`config.mk`:
```
export PLATFORM = ihp-sg13g2
export DESIGN_NAME = pipe_ctrl_tracker
export DESIGN_NICKNAME = d
export VERILOG_FILES = /design/src/rtl/pipe_ctrl_tracker_pkg.sv /design/src/rtl/pipe_ctrl_tracker_ctrl_stage_reg.sv /design/src/rtl/pipe_ctrl_tracker.sv
export SDC_FILE = /design/constraint.sdc
export NUM_CORES = 1
export LEC_CHECK = 0
export ABC_AREA = 1
export BUFFER_PORTS_ARGS = -buffer_cell sg13g2_buf_4
export CORE_ASPECT_RATIO = 1.75
export CORE_MARGIN = 20
export CORE_UTILIZATION = 40
export CTS_CLUSTER_DIAMETER = 50
export CTS_CLUSTER_SIZE = 5
export DETAILED_ROUTE_END_ITERATION = 8
export GPL_ROUTABILITY_DRIVEN = 0
export PLACE_DENSITY = 0.67
export SYNTH_ARGS = -nofsm -noshare
export SYNTH_HDL_FRONTEND = slang
export SYNTH_SLANG_ARGS = --single-unit
```
`constraint.sdc`:
```
create_clock -name clk -period 2.1 [get_ports clk]
set_input_delay 0.105 -clock clk [delete_from_list [all_inputs] [get_ports clk]]
set_output_delay 0.105 -clock clk [all_outputs]
set_load 0.01 [all_outputs]
```
`src/rtl/pipe_ctrl_tracker_pkg.sv`:
```
// ============================================================================
// Module  : pipe_ctrl_tracker_pkg
// Brief   : Shared decode constants and control-field packing for the
//           pipeline control tracker.
// Revision: 1.0 - initial release
// ============================================================================
`default_nettype none

package pipe_ctrl_tracker_pkg;

    // Destination-register select codes produced by the ID decoder
    localparam logic [1:0] WB_ADDR_RD   = 2'b00;
    localparam logic [1:0] WB_ADDR_RT   = 2'b01;
    localparam logic [1:0] WB_ADDR_LINK = 2'b10;

    // Write-back data select
    localparam logic       WB_DATA_ALU  = 1'b0;
    localparam logic       WB_DATA_MEM  = 1'b1;

    localparam logic [4:0] LINK_REG     = 5'd31;

    // Packed control words carried by each stage; later stages drop the
    // fields nobody downstream consumes.
    localparam int EXE_W = 10;  // {regw_addr[4:0], wb_wen, mem_ren, mem_wen, is_load, wb_data_src}
    localparam int MEM_W = 9;   // {regw_addr[4:0], wb_wen, mem_ren, mem_wen, wb_data_src}
    localparam int WB_W  = 7;   // {regw_addr[4:0], wb_wen, wb_data_src}

    function automatic logic [4:0] sel_regw_addr(
        input logic [1:0] src,
        input logic [4:0] rd,
        input logic [4:0] rt
    );
        logic [4:0] addr;
        case (src)
            WB_ADDR_RD:   addr = rd;
            WB_ADDR_RT:   addr = rt;
            WB_ADDR_LINK: addr = LINK_REG;
            default:      addr = 5'd0;
        endcase
        return addr;
    endfunction

endpackage

`default_nettype wire

```
`src/rtl/pipe_ctrl_tracker_ctrl_stage_reg.sv`:
```
// ============================================================================
// Module  : ctrl_stage_reg
// Brief   : One pipeline control register with valid bit; flush beats enable.
// Revision: 1.0 - initial release
// ============================================================================
`default_nettype none

module ctrl_stage_reg #(
    parameter int WIDTH = 8
) (
    input  logic             clk,
    input  logic             rst,
    input  logic             s_rst,
    input  logic             s_en,
    input  logic [WIDTH-1:0] d,
    input  logic             valid_in,
    output logic [WIDTH-1:0] q,
    output logic             valid_out
);

    logic [WIDTH-1:0] data_d;
    logic [WIDTH-1:0] data_q;
    logic             valid_d;
    logic             valid_q;

    always_comb begin
        data_d  = data_q;
        valid_d = valid_q;
        if (s_rst) begin
            data_d  = '0;
            valid_d = 1'b0;
        end else if (s_en) begin
            data_d  = d;
            valid_d = valid_in;
        end
    end

    always_ff @(posedge clk or posedge rst) begin
        if (rst) begin
            data_q  <= '0;
            valid_q <= 1'b0;
        end else begin
            data_q  <= data_d;
            valid_q <= valid_d;
        end
    end

    assign q         = data_q;
    assign valid_out = valid_q;

endmodule

`default_nettype wire

```
`src/rtl/pipe_ctrl_tracker.sv`:
```
// ============================================================================
// Module  : pipe_ctrl_tracker
// Brief   : Tracks per-stage valid bits and control fields of the ID/EXE/MEM/WB
//           pipeline registers, returns hazard feedback, counts retirements.
// Revision: 1.0 - initial release
// ============================================================================
`default_nettype none

module pipe_ctrl_tracker
    import pipe_ctrl_tracker_pkg::*;
#(
    parameter int CNT_W = 32
) (
    input  logic             clk,
    input  logic             rst,
    input  logic             if_rst,
    input  logic             if_en,
    input  logic             id_rst,
    input  logic             id_en,
    input  logic             exe_rst,
    input  logic             exe_en,
    input  logic             mem_rst,
    input  logic             mem_en,
    input  logic             wb_rst,
    input  logic             wb_en,
    input  logic [31:0]      inst_id,
    input  logic [1:0]       wb_addr_src,
    input  logic             wb_wen,
    input  logic             mem_ren,
    input  logic             mem_wen,
    input  logic             is_load,
    input  logic             wb_data_src,
    output logic             if_valid,
    output logic             id_valid,
    output logic             exe_valid,
    output logic             mem_valid,
    output logic             wb_valid,
    output logic [4:0]       regw_addr_exe,
    output logic [4:0]       regw_addr_mem,
    output logic [4:0]       regw_addr_wb,
    output logic             wb_wen_exe,
    output logic             wb_wen_mem,
    output logic             wb_wen_wb,
    output logic             is_load_exe,
    output logic             mem_ren_mem,
    output logic             mem_wen_mem,
    output logic             wb_data_src_wb,
    output logic [CNT_W-1:0] retired
);

    logic             if_valid_d;
    logic             if_valid_q;
    logic             id_valid_d;
    logic             id_valid_q;
    logic [CNT_W-1:0] retired_d;
    logic [CNT_W-1:0] retired_q;

    logic [EXE_W-1:0] exe_d_vec;
    logic [EXE_W-1:0] exe_q_vec;
    logic [MEM_W-1:0] mem_d_vec;
    logic [MEM_W-1:0] mem_q_vec;
    logic [WB_W-1:0]  wb_d_vec;
    logic [WB_W-1:0]  wb_q_vec;
    logic             exe_valid_q;
    logic             mem_valid_q;
    logic             wb_valid_q;

    // Only the rd/rt fields of the instruction matter to destination tracking
    logic             unused_inst_bits;
    assign unused_inst_bits = ^{inst_id[31:21], inst_id[10:0]};

    always_comb begin
        if_valid_d = if_valid_q;
        id_valid_d = id_valid_q;
        retired_d  = retired_q;
        if (if_rst) begin
            if_valid_d = 1'b0;
        end else if (if_en) begin
            if_valid_d = 1'b1;
        end
        if (id_rst) begin
            id_valid_d = 1'b0;
        end else if (id_en) begin
            id_valid_d = if_valid_q;
        end
        if (wb_valid_q && wb_en && !wb_rst) begin
            retired_d = retired_q + CNT_W'(1);
        end
    end

    always_ff @(posedge clk or posedge rst) begin
        if (rst) begin
            if_valid_q <= 1'b0;
            id_valid_q <= 1'b0;
            retired_q  <= '0;
        end else begin
            if_valid_q <= if_valid_d;
            id_valid_q <= id_valid_d;
            retired_q  <= retired_d;
        end
    end

    assign exe_d_vec = {sel_regw_addr(wb_addr_src, inst_id[15:11], inst_id[20:16]),
                        wb_wen, mem_ren, mem_wen, is_load, wb_data_src};
    assign mem_d_vec = {exe_q_vec[9:2], exe_q_vec[0]};
    assign wb_d_vec  = {mem_q_vec[8:3], mem_q_vec[0]};

    ctrl_stage_reg #(.WIDTH(EXE_W)) u_exe (
        .clk       (clk),
        .rst       (rst),
        .s_rst     (exe_rst),
        .s_en      (exe_en),
        .d         (exe_d_vec),
        .valid_in  (id_valid_q),
        .q         (exe_q_vec),
        .valid_out (exe_valid_q)
    );

    ctrl_stage_reg #(.WIDTH(MEM_W)) u_mem (
        .clk       (clk),
        .rst       (rst),
        .s_rst     (mem_rst),
        .s_en      (mem_en),
        .d         (mem_d_vec),
        .valid_in  (exe_valid_q),
        .q         (mem_q_vec),
        .valid_out (mem_valid_q)
    );

    ctrl_stage_reg #(.WIDTH(WB_W)) u_wb (
        .clk       (clk),
        .rst       (rst),
        .s_rst     (wb_rst),
        .s_en      (wb_en),
        .d         (wb_d_vec),
        .valid_in  (mem_valid_q),
        .q         (wb_q_vec),
        .valid_out (wb_valid_q)
    );

    assign if_valid       = if_valid_q;
    assign id_valid       = id_valid_q;
    assign exe_valid      = exe_valid_q;
    assign mem_valid      = mem_valid_q;
    assign wb_valid       = wb_valid_q;

    // A bubble must never look like a pending write to the hazard logic
    assign regw_addr_exe  = exe_q_vec[9:5];
    assign wb_wen_exe     = exe_q_vec[4] & exe_valid_q;
    assign is_load_exe    = exe_q_vec[1] & exe_valid_q;
    assign regw_addr_mem  = mem_q_vec[8:4];
    assign wb_wen_mem     = mem_q_vec[3] & mem_valid_q;
    assign mem_ren_mem    = mem_q_vec[2] & mem_valid_q;
    assign mem_wen_mem    = mem_q_vec[1] & mem_valid_q;
    assign regw_addr_wb   = wb_q_vec[6:2];
    assign wb_wen_wb      = wb_q_vec[1] & wb_valid_q;
    assign wb_data_src_wb = wb_q_vec[0];
    assign retired        = retired_q;

endmodule

`default_nettype wire

```
* Yosys cells after proc, flatten, opt, wreduce, memory -nomap -nowiden
Cells that the tools add are included.
** Word-level totals
- Register bits after elaboration :: 63
- Output and inout port bits :: 59
- Word-level logic and storage cells :: 44
- Input bits :: 51
** Operators by class
- Muxes and demuxes :: 17
- Equality and inequality tests :: 2
- Bitwise logic cells :: 6
- Reductions and logical operators :: 9
- Add/subtract/negate cells :: 1
** Operators by type and width (count)
- adder 32 x 1 -> 32 bit, second input constant :: 1
- 2-to-1 mux 10 bit :: 2
- 2-to-1 mux 9 bit :: 2
- case mux 5 bit (3 select lines) :: 1
- 2-to-1 mux 7 bit :: 2
- 2-to-1 mux 1 bit :: 10
- nonzero test 2 bit :: 5
- AND 1 bit :: 6
- equality test 2 x 1 -> 1 bit, second input constant :: 1
- equality test 2 bit, second input constant :: 1
- logical AND 1 bit :: 2
- logical NOT 2 bit :: 1
- logical NOT 1 bit :: 1

* Longest topological paths before layout
Gate-level depths: netlist of run 1.
- Word-level depth :: 4
- Depth in mapped cells :: 11
- Gate-level depth less buffers :: 11

* Cells and area by module
From an unflattened synthesis of run 1, not the netlist that was laid out.
** Unflattened totals
- Cells, all modules :: 307
- Area total of the unflattened synthesis :: 5189.0 µm²
** By module, submodules not included
- pipe_ctrl_tracker :: cells each 177, area each 2913.7 µm², sequential area each 1665.6 µm², instances 1
- ctrl_stage_reg (u_exe) :: cells each 50, area each 890.9 µm², sequential area each 538.9 µm², instances 1
- ctrl_stage_reg (u_mem) :: cells each 44, area each 758.4 µm², sequential area each 489.9 µm², instances 1
- ctrl_stage_reg (u_wb) :: cells each 36, area each 626.0 µm², sequential area each 391.9 µm², instances 1

* Worst setup path before layout of run 1
OpenSTA, ideal clock, no wires.
- Path type :: reg-to-reg
- Start point :: reg retired_q[0], in the netlist retired[0]
- End point :: reg retired_q[31], in the netlist retired[31]
- Buffers on the path :: 0
- Arrival :: 1.354 ns
- Setup time :: 0.119 ns
- Required time :: 1.981 ns
- Slack :: 0.627 ns
- Cell stages (with the launch flop) :: 12
- Period minus slack after synthesis :: 1.473 ns
- Cells stage by stage :: dfrbpq_1 nand2_1 nor2_2 nand2_1 nor2_2 nand4_1 nor3_2 nand3_1 nor2_2 nand3_1 nand2_1 nand2_1
** On the way
- Word-level cells in the longest chain between the ends :: 1
** RTL lines
- start, declared :: line pipe_ctrl_tracker.sv:56 : logic [CNT_W-1:0] retired_q;
- start signal, assigned :: line pipe_ctrl_tracker.sv:99 : retired_q <= retired_d;
- adder 32 x 1 -> 32 bit :: line pipe_ctrl_tracker.sv:87 : retired_d = retired_q + CNT_W'(1);
No other way between the ends.
A chain may end at the register's enable or synchronous reset.

* Worst setup path after layout of run 1
- Start point :: reg retired_q[7], in the netlist retired[7]
- End point :: reg retired_q[28], in the netlist retired[28]
Same word-level chain as after synthesis.

==> impl_metrics.csv, run 1 <==
group,metric,value,unit
pwr,clock_power_share,46.0,%
worst_hold_path,holdCritPathClass,"in2reg",
floorplan,row_count,38,
synth,synthFlopType,"dfrbpq_1",
synth,ys_ff_latch,63,
global_route,grt_pass1_wl,15200,um
setup_path,path_max_fanout,6,
floorplan,die_h,189,um
drt,vias_per_cell,5.01,
timing,max_freq,557,MHz
synth,syn_nets,358,
pwr,seqPwrFrac,49.8,%
drt,wl_per_cell,23.0,um
synth,synth_common_cells,"dfrbpq_1 (63), inv_1 (49), nand2_1 (49)",
global_route,track_usage,5.94,%
outcome,violations,"fanout limit",
final_layout,utilization,59.1,%
placement,dp_hpwl,7820,um
final_layout,fillCellCount,640,
pwr,switching_share,14.5,%
setup_path,r2r_slack,0.30,ns
setup_path,critPathCaptureType,"register",
pwr,power_frac_comb,4.2,%
drt,postRouteWirelength,9550,um
global_route,grt_overflow_total,0,
drt,drt_iter0_markers,58,
timing,finalSetupViolCount,0,
cts,clk_pin_slew,0.03,ns
setup_path,cp.required,2.26,ns
synth,synth_area,5090,um2
synth,synth.area.top_cells,"dfrbpq_1 (61%), nand2_1 (7.0%), o21ai_1 (6.2%), inv_1 (5.2%), nor2_1 (3.4%)",
timing,rsz0062_at_grt,"no",
timing,tns,0,ns
timing,finalHoldViolations,0,
setup_path,cp.arrival,1.95,ns
timing,slew_headroom,85.1,%
cts,clock-sinks,63,
setup_path,cp-start-kind,"register",
placement,placed_area,6330,um2
cts,cts_setup_buffers,0,
final_layout,final_cell_area,7210,um2
synth,synth_cell_types,21,
final_layout,num-nets-final,468,
final_layout,drive_gt1_share,27.6,%
floorplan,coreArea,12200,um2
drt,drtAntennaViolNets,0,
cts,clock_latency,0.29,ns
floorplan,num_tap_cells,0,
final_layout,area_growth,41.7,%
pwr,powerDensity,466,nW/um2
placement,io_buffers,87,
cts,cts_tree,"built",
synth,yosysWarningCount,1,
synth,postSynthAreaPerCell,16.6,um2
global_route,antenna_found_initial,0,
cts,numCtsBuffers,17,
timing,drv_fanout,1,
pwr,total_power,0.00336,W
timing,period_share,85.5,%
run,maxCapViolations,0,
global_route,grt_pass1_vias,2199,
synth,ys_seq_area_share,60.6,%
synth,synth_top_area_share,60.6,%
cts,clockBufferDepth,2,
cts,htreeDepth,4,
setup_path,worstSetupPathType,"reg2reg",
final_layout,diodes,0,
synth,yosys.cell_count.top_type,"dfrbpq_1",
drt,via_count,2086,
timing,tightest_slew,0.373,ns
timing,finalClockSkew,0.00685,ns
timing,period_needed,1.80,ns
floorplan,pin_count,110,
cts,cts_root_buf,"buf_8",
synth,yosysTopAreaCell,"dfrbpq_1",
timing,slew_viol_final,0,
pwr,ir_drop,0.00608,V
synth,syn_inst,307,
global_route,grt_max_degree,17,
pwr,intPower,0.00287,W
floorplan,design.die.area,23700,um2
drt,drc,0,
floorplan,die_w,125,um
pwr,p_leak,371,nW
outcome,outcome,"finished, violations left",
drt,dr.pass1.iters,4,
pwr,p_switching,0.000488,W
floorplan,initial_utilization,41.7,%
[placed cells by master, fill, tap and decap left out]
master,n
dfrbpq_1,63
nand4_1,2
nor2b_2,2
nor2_1,24
o21ai_1,35
and2_1,1
nand3_1,10
buf_8,1
xnor2_1,10
nand2_1,49
nor2_2,4
nor3_2,2
buf_2,1
nor2b_1,8
nor3_1,3
buf_16,16
nor4_1,1
nand2b_1,7
a21oi_1,9
a22oi_1,1
buf_4,87
dlygate4sd3_1,8
xor2_1,7
buf_1,13
nand2_2,2
inv_1,50
[worst paths after layout]
kind,startpoint,endpoint,depth (start not counted)
max,retired[7],retired[28],10
min,id_en,id_valid,3
max reg2reg,retired[7],retired[28],10
min reg2reg,u_mem.q[2],u_mem.q[2],2
max in group asynchronous,rst,retired[8],4
min in group asynchronous,rst,retired[19],2
[power groups by stage]
stage | combinational [W] | sequential, W | clock [W]
2_1_floorplan | 0.0000579 | 0.00169 | 0
3_3_place_gp | 0.000131 | 0.00169 | 0
3_5_place_dp | 0.000133 | 0.00169 | 0
4_1_cts | 0.000144 | 0.00168 | 0.00157
5_1_grt | 0.000156 | 0.00168 | 0.00161
6_report | 0.000140 | 0.00168 | 0.00155
[kinds of logic after synthesis]
family          Yosys count  synth area share [%]
compound gates           45                  8.06
xor+xnor                 17                  4.85
buf+inv                  67                  7.81
flops                    63                  60.6
simple gates            115                  18.6
[routing by layer]
| layer | share of wire (%) | global-route usage (%) | vias up | wire, um |
|---|---|---|---|---|
| Metal1 | - | - | 1222 | - |
| Metal2 | 59 | 16.5 | 856 | 5660 |
| Metal3 | 40 | 8.29 | 8 | 3850 |
| Metal4 | 0.38 | 0 | 0 | 36 |
| Metal5 | 0 | 0 | - | 0 |
[worst max-delay path, stage by stage (launching register included)]
cell	delay, ns
dfrbpq_1	0.23
nand2_1	0.11
nor2_1	0.08
nand2_1	0.09
nor2_2	0.10
nand4_1	0.23
nor3_2	0.19
nand3_1	0.25
nor2_2	0.19
nand2b_1	0.11
a22oi_1	0.08
[registers in the layout, summed over array words and instances, names as in the netlist]
name,cells
u_exe.valid_out,1
u_wb.valid_out,1
u_mem.valid_out,1
id_valid,1
if_valid,1
u_mem.q,9
u_exe.q,10
retired,32
u_wb.q,7
[timing repair]
item | 4_1_cts | 5_1_grt
hold buffers | 8 | 0
gates resized for setup | 0 | 0
hold endpoints to repair | 7 | 0
setup endpoints to repair | 0 | 0
[layout make-up]
class / instances / area [um2] / share of cell area, %
inverters: 49 / 267 / 3.70
multi-input cells: 177 / 1610 / 22.3
clock buffers: 17 / 749 / 10.4
repair buffers: 109 / 1500 / 20.8
clock inverters: 1 / 5.44 / 0.0755
flip-flops and latches: 63 / 3090 / 42.8
[per-stage QoR]
step / hold WS [ns] / setup WS, ns / instances
4_1_cts: 0.00280 / 0.283 / 416
6_report: 0.0104 / 0.305 / 416
3_3_place_gp: 0.234 / 0.372 / 390
3_5_place_dp: 0.237 / 0.326 / 390
2_1_floorplan: 0.161 / 0.627 / 307
5_1_grt: 0.00527 / 0.0888 / 416
Note: power is estimated with default switching activity, not from simulation.
==> run 2: changes to the inputs <==
--- a/config.mk
+++ b/config.mk
@@ -14,7 +14,8 @@
 export CTS_CLUSTER_SIZE = 5
 export DETAILED_ROUTE_END_ITERATION = 8
 export GPL_ROUTABILITY_DRIVEN = 0
-export PLACE_DENSITY = 0.67
+export PLACE_DENSITY = 0.76
 export SYNTH_ARGS = -nofsm -noshare
 export SYNTH_HDL_FRONTEND = slang
+export SYNTH_HIERARCHICAL = 1
 export SYNTH_SLANG_ARGS = --single-unit
==> run 2 against run 1 <==
Against the previous run: the flow still finishes with violations (fanout limit); maximum frequency rose by 22%; count of clock-buffer cells in the layout did not move; die area rose by 1.4%; cell area rose by 1.9%; global-route usage rose by 0.19 points; core utilization fell by 1.1 points; clock power barely moved; worst hold slack improved by 0.0020 ns; setup slack improved by 0.33 ns; synthesized cell count did not move; non-clock buffer count did not move; via count rose by 6.9%; largest cell class unchanged.
==> impl_metrics.csv, run 2 <==
group,metric,value,unit
outcome,outcome,"finished, violations left",
outcome,violations,"fanout limit",
synth,ys_seq_area_share,59.5,%
synth,synth_area,5190,um2
placement,dp_slack,0.614,ns
setup_path,reg2reg_from,"u_wb/valid_out",
timing,rsz0062_at_grt,"no",
setup_path,cp.arrival,1.64,ns
global_route,antenna_found_initial,0,
cts,clockBufferDepth,2,
drt,vias_per_cell,5.20,
floorplan,design.die.area,24000,um2
global_route,grt_pass1_wl,16000,um
timing,finalSetupViolCount,0,
pwr,p_leak,397,nW
synth,synth_common_cells,"nand2_1 (83), dfrbpq_1 (63), nand3_1 (39)",
timing,tightest_slew,0.256,ns
synth,synth.area.top_cells,"dfrbpq_1 (59%), nand2_1 (12%), nand3_1 (6.8%), inv_1 (4.0%), xnor2_1 (3.6%)",
final_layout,area_growth,41.5,%
cts,htreeDepth,4,
setup_path,r2r_cells,8,
timing,slew_headroom,89.8,%
drt,wl_per_cell,22.9,um
synth,yosys.cell_count.top_type,"nand2_1",
floorplan,die_w,126,um
setup_path,r2r_slack,0.63,ns
worst_hold_path,whs_path_depth,3,
timing,drv_fanout,1,
placement,io_buffers,87,
floorplan,num_tap_cells,0,
timing,tns,0,ns
setup_path,r2r-end,"retired[23]",
synth,postSynthAreaPerCell,16.9,um2
timing,max_freq,681,MHz
cts,cts_tree,"built",
synth,yosysTopAreaCell,"dfrbpq_1",
final_layout,drive_gt1_share,27.0,%
timing,finalHoldViolations,0,
timing,timing.final.ws_setup,0.632,ns
drt,via_count,2229,
worst_hold_path,hp-start,"exe_en",
timing,slew_viol_final,0,
placement,dp_hpwl,8060,um
synth,syn_inst,307,
cts,cts_resized,0,
pwr,ir_drop,0.00769,V
floorplan,die_h,191,um
drt,dr.pass1.iters,4,
cts,clock-sinks,63,
final_layout,largest_reg_flops,32,
drt,postRouteWirelength,9840,um
setup_path,slowest_delay,0.26,ns
final_layout,utilization,58.0,%
drt,drt_iter0_markers,87,
setup_path,cp-start-kind,"register",
global_route,grt_overflow_total,0,
global_route,grt_pass1_vias,2408,
setup_path,cp.required,2.27,ns
timing,period_share,69.9,%
timing,finalClockSkew,0.00768,ns
global_route,track_usage,6.13,%
setup_path,path_cells,"nand3b_1, nor2_2, nand3_1, nor2_2, nand2_2, inv_1, a21oi_1, nor2b_1",
worst_hold_path,holdCritPathClass,"in2reg",
drt,drc,0,
setup_path,crit_top_cell,"nor2_2",
setup_path,worstSetupPathType,"reg2reg",
floorplan,pin_count,110,
synth,yosysWarningCount,6,
synth,syn_nets,358,
timing,fin_hold_ws,0.0124,ns
setup_path,critPathTopFamily,"simple AND/OR/NAND/NOR gates",
timing,period_needed,1.47,ns
final_layout,num-nets-final,481,
worst_hold_path,holdPathEnd,"u_exe/q[5]",
cts,clk_pin_slew,0.03,ns
final_layout,final_cell_mix,"buf_4 (87), nand2_1 (83), dfrbpq_1 (63), inv_1 (39), nand3_1 (39)",
setup_path,cpMaxStageDelayCell,"nand3_1",
synth,ys_ff_latch,63,
final_layout,diodes,0,
setup_path,path_max_fanout,5,
setup_path,critPathBufInv,1,
run,maxCapViolations,0,
cts,clock_latency,0.29,ns
pwr,powerDensity,452,nW/um2
synth,synthFlopType,"dfrbpq_1",
synth,synth_top_area_share,59.5,%
floorplan,row_count,39,
final_layout,layout_commonest_cell,"buf_4",
cts,numCtsBuffers,17,
floorplan,initial_utilization,41.0,%
synth,synth_cell_types,21,
cts,cts_root_buf,"buf_8",
setup_path,critPathCaptureType,"register",
global_route,grt_max_degree,17,
drt,drtAntennaViolNets,0,
floorplan,coreArea,12700,um2
## run 2: logic make-up after synthesis
family | synth area share, %
buf+inv | 6.12
xor+xnor | 5.04
flops | 59.5
simple gates | 26.2
compound gates | 3.18
## run 2: power by group
group          internal, W  switching, W
Sequential         0.00164     0.0000122
Clock              0.00114      0.000412
Combinational    0.0000667     0.0000557
## run 2: routing by layer
metal / share of wire, % / wire (um) / GRT usage (%)
Metal5: 0 / 0 / 0
Metal4: 1.4 / 136 / 0
Metal2: 62 / 6110 / 17.8
Metal3: 37 / 3600 / 7.95
## run 2: how the worst max path moves through the flow
stage                    from          end  slack, ns  cells after the start
2_1_floorplan  u_wb/valid_out  retired[31]       0.87                      6
3_3_place_gp   u_wb/valid_out  retired[31]       0.67                      6
3_5_place_dp   u_wb/valid_out  retired[31]       0.61                      6
4_1_cts        u_wb/valid_out  retired[23]       0.60                      8
5_1_grt        u_wb/valid_out  retired[23]       0.48                      8
6_report       u_wb/valid_out  retired[23]       0.63                      8
## run 2: cell type report
cell class,instances,area [um2]
Fill cell,667,5320
Sequential cell,63,3090
Multi-Input combinational cell,200,1790
Timing Repair Buffer,109,1500
Clock buffer,17,749
Inverter,39,214
Clock inverter,1,5.44
## run 2: stage by stage
stage                     std cells  power (W)  instance area, um2
final                           429    0.00332                7340
after CTS                       429    0.00335                7340
after global placement          402    0.00177                6440
after detailed placement        402    0.00178                6440
after global routing            429    0.00341                7340
after floorplan                 307    0.00171                5190
## run 2: repair_timing
| item | CTS | global route |
|---|---|---|
| setup buffers | 0 | 0 |
| hold buffers | 9 | 0 |
| endpoints found under the setup margin | 0 | 0 |
| endpoints found under the hold margin | 9 | 0 |
## run 2: worst reg2reg max path: stages (launching register included)
cell	delay (ns)
dfrbpq_1	0.21
nand3b_1	0.25
nor2_2	0.15
nand3_1	0.26
nor2_2	0.20
nand2_2	0.11
inv_1	0.05
a21oi_1	0.06
nor2b_1	0.06
==> run 3: changes to the inputs <==
==> constraint.sdc (replaced) <==
create_clock -name clk -period 1.4 [get_ports clk]
set_input_delay 0.07 -clock clk [delete_from_list [all_inputs] [get_ports clk]]
set_output_delay 0.07 -clock clk [all_outputs]
set_load 0.01 [all_outputs]
==> run 3 against run 2 <==
Against the previous run: the flow still finishes with violations (fanout limit); non-clock buffer count up 12; total power up 50%; combinational power up 63%; sequential cell count unchanged; critical path type is now in2reg; cell area up 2.1%; register-to-register slack worse by 0.46 ns; die area unchanged.
==> impl_metrics.csv, run 3 (synthesis results as in run 2) <==
group,metric,value,unit
global_route,metal3_usage,8.13,%
timing,finalHoldViolations,0,
pwr,intPower,0.00427,W
floorplan,initial_utilization,41.0,%
global_route,grt_busiest_layer,"Metal2",
setup_path,critPathBufInv,5,
timing,slew_headroom,90.9,%
global_route,grt_overflow_total,0,
timing,slew_viol_final,0,
setup_path,cp.arrival,1.44,ns
setup_path,reg2reg_from,"retired[0]",
drt,dr.pass1.iters,4,
setup_path,r2r_cells,11,
pwr,seqPwrFrac,49.5,%
timing,tns,0,ns
placement,dp_hpwl,8150,um
setup_path,cp.required,1.57,ns
setup_path,cp.depth,7,
cts,clock_latency,0.29,ns
outcome,violations,"fanout limit",
worst_hold_path,holdCritPathClass,"in2async",
pwr,p_leak,386,nW
drt,via_count,2336,
global_route,grt_pass1_wl,16500,um
timing,period_needed,1.27,ns
setup_path,slowest_delay,0.41,ns
setup_path,path_max_fanout,3,
pwr,powerDensity,666,nW/um2
cts,cts_root_buf,"buf_8",
floorplan,die_w,126,um
global_route,antenna_found_initial,0,
timing,timing.final.ws_setup,0.130,ns
pwr,switching_share,14.5,%
final_layout,diodes,0,
floorplan,row_count,39,
floorplan,pin_count,110,
final_layout,drive_gt1_share,26.8,%
setup_path,r2r-end,"retired[19]",
global_route,track_usage,6.42,%
timing,max_freq,787,MHz
global_route,grt_max_degree,17,
timing,tightest_slew,0.227,ns
timing,drv_fanout,1,
drt,drtAntennaViolNets,0,
timing,finalSetupViolCount,0,
drt,wl_per_cell,23.4,um
setup_path,r2r_slack,0.17,ns
setup_path,cpMaxStageDelayCell,"dlygate4sd3_1",
setup_path,critPathTopFamily,"buffers and inverters",
setup_path,crit_top_cell,"dlygate4sd3_1",
floorplan,design.die.area,24000,um2
floorplan,die_h,191,um
pwr,p_switching,0.000725,W
setup_path,critPathCaptureType,"register",
setup_path,cp-start-kind,"input pin",
drt,postRouteWirelength,10300,um
global_route,grt_pass1_vias,2489,
pwr,clock_power_share,46.5,%
final_layout,layout_commonest_cell,"buf_4",
cts,htreeDepth,4,
placement,io_buffers,87,
run,maxCapViolations,0,
final_layout,largest_reg_flops,32,
final_layout,num-nets-final,493,
setup_path,cp-startpoint,"mem_rst",
pwr,power_frac_comb,4.0,%
cts,cts_setup_buffers,0,
cts,cts_tree,"built",
cts,clockBufferDepth,2,
timing,rsz0062_at_grt,"no",
final_layout,area_growth,44.5,%
final_layout,final_cell_mix,"buf_4 (87), nand2_1 (82), dfrbpq_1 (63), inv_1 (39), nand3_1 (39)",
global_route,grtUsagemetal2,18.9,%
setup_path,path_cells,"dlygate4sd3_1, buf_4, inv_2, nand3_1, dlygate4sd3_1, nand2_1, dlygate4sd3_1",
drt,drt_iter0_markers,92,
timing,finalClockSkew,0.00497,ns
global_route,grt_use_metal4,0,%
drt,vias_per_cell,5.30,
cts,clk_pin_slew,0.03,ns
floorplan,num_tap_cells,0,
cts,numCtsBuffers,17,
placement,dp_slack,0.126,ns
cts,clock-sinks,63,
drt,drc,0,
setup_path,worstSetupPathType,"in2reg",
setup_path,crit_end,"u_mem/q[6]",
outcome,outcome,"finished, violations left",
timing,period_share,90.7,%
floorplan,coreArea,12700,um2
pwr,ir_drop,0.00955,V
==> run 3: worst min-delay path by stage <==
stage / endpoint / start / slack, ns / cells past startpoint
floorplan: if_valid / if_rst / 0.13 / 1
global route: u_mem/valid_out / rst / 0.02 / 2
global placement: if_valid / if_rst / 0.20 / 2
CTS: u_mem/valid_out / rst / 0.02 / 2
finish: u_mem/valid_out / rst / 0.03 / 2
detailed placement: if_valid / if_rst / 0.21 / 2
==> run 3: what timing repair did <==
item	CTS	global route
endpoints found under the hold margin	13	0
endpoints found under the setup margin	0	5
gates resized for setup	0	2
hold buffers	16	0
==> run 3: worst register-to-register path, delay by kind of cell (launching register included) <==
| kind | cells | stage delay, ns |
|---|---|---|
| simple gates | 8 | 0.63 |
| compound gates | 1 | 0.08 |
| flops | 1 | 0.22 |
| buf+inv | 2 | 0.18 |
==> run 3: metal layers <==
layer | vias to the layer above | routed length (um)
Metal5 | - | 0
Metal4 | 0 | 286
Metal3 | 43 | 3600
Metal2 | 996 | 6460
Metal1 | 1297 | -
==> run 3: power by group through the flow <==
stage / clock network (W) / logic [W] / registers, W
CTS: 0.00236 / 0.000200 / 0.00247
global route: 0.00244 / 0.000217 / 0.00248
detailed placement: 0 / 0.000172 / 0.00249
global placement: 0 / 0.000166 / 0.00249
finish: 0.00232 / 0.000199 / 0.00247
floorplan: 0 / 0.0000736 / 0.00249
==> run 3: cell type report <==
| cell class | count | area, um2 |
|---|---|---|
| Fill cell | 672 | 5170 |
| Timing Repair Buffer | 121 | 1660 |
| Inverter | 39 | 214 |
| Clock buffer | 17 | 749 |
| Clock inverter | 1 | 5.44 |
| Multi-Input combinational cell | 200 | 1790 |
| Sequential cell | 63 | 3090 |
==> run 3: stage by stage <==
stage                     std cells  total power, W  hold slack, ns  utilization (%)  area [um2]
after floorplan                 307         0.00257           0.126                -        5190
after global placement          407         0.00266           0.198             51.2        6480
after detailed placement        407         0.00266           0.207             51.2        6480
after CTS                       441         0.00503          0.0208             59.2        7500
after global routing            441         0.00513          0.0186             59.2        7500
final                           441         0.00500          0.0299             59.2        7500
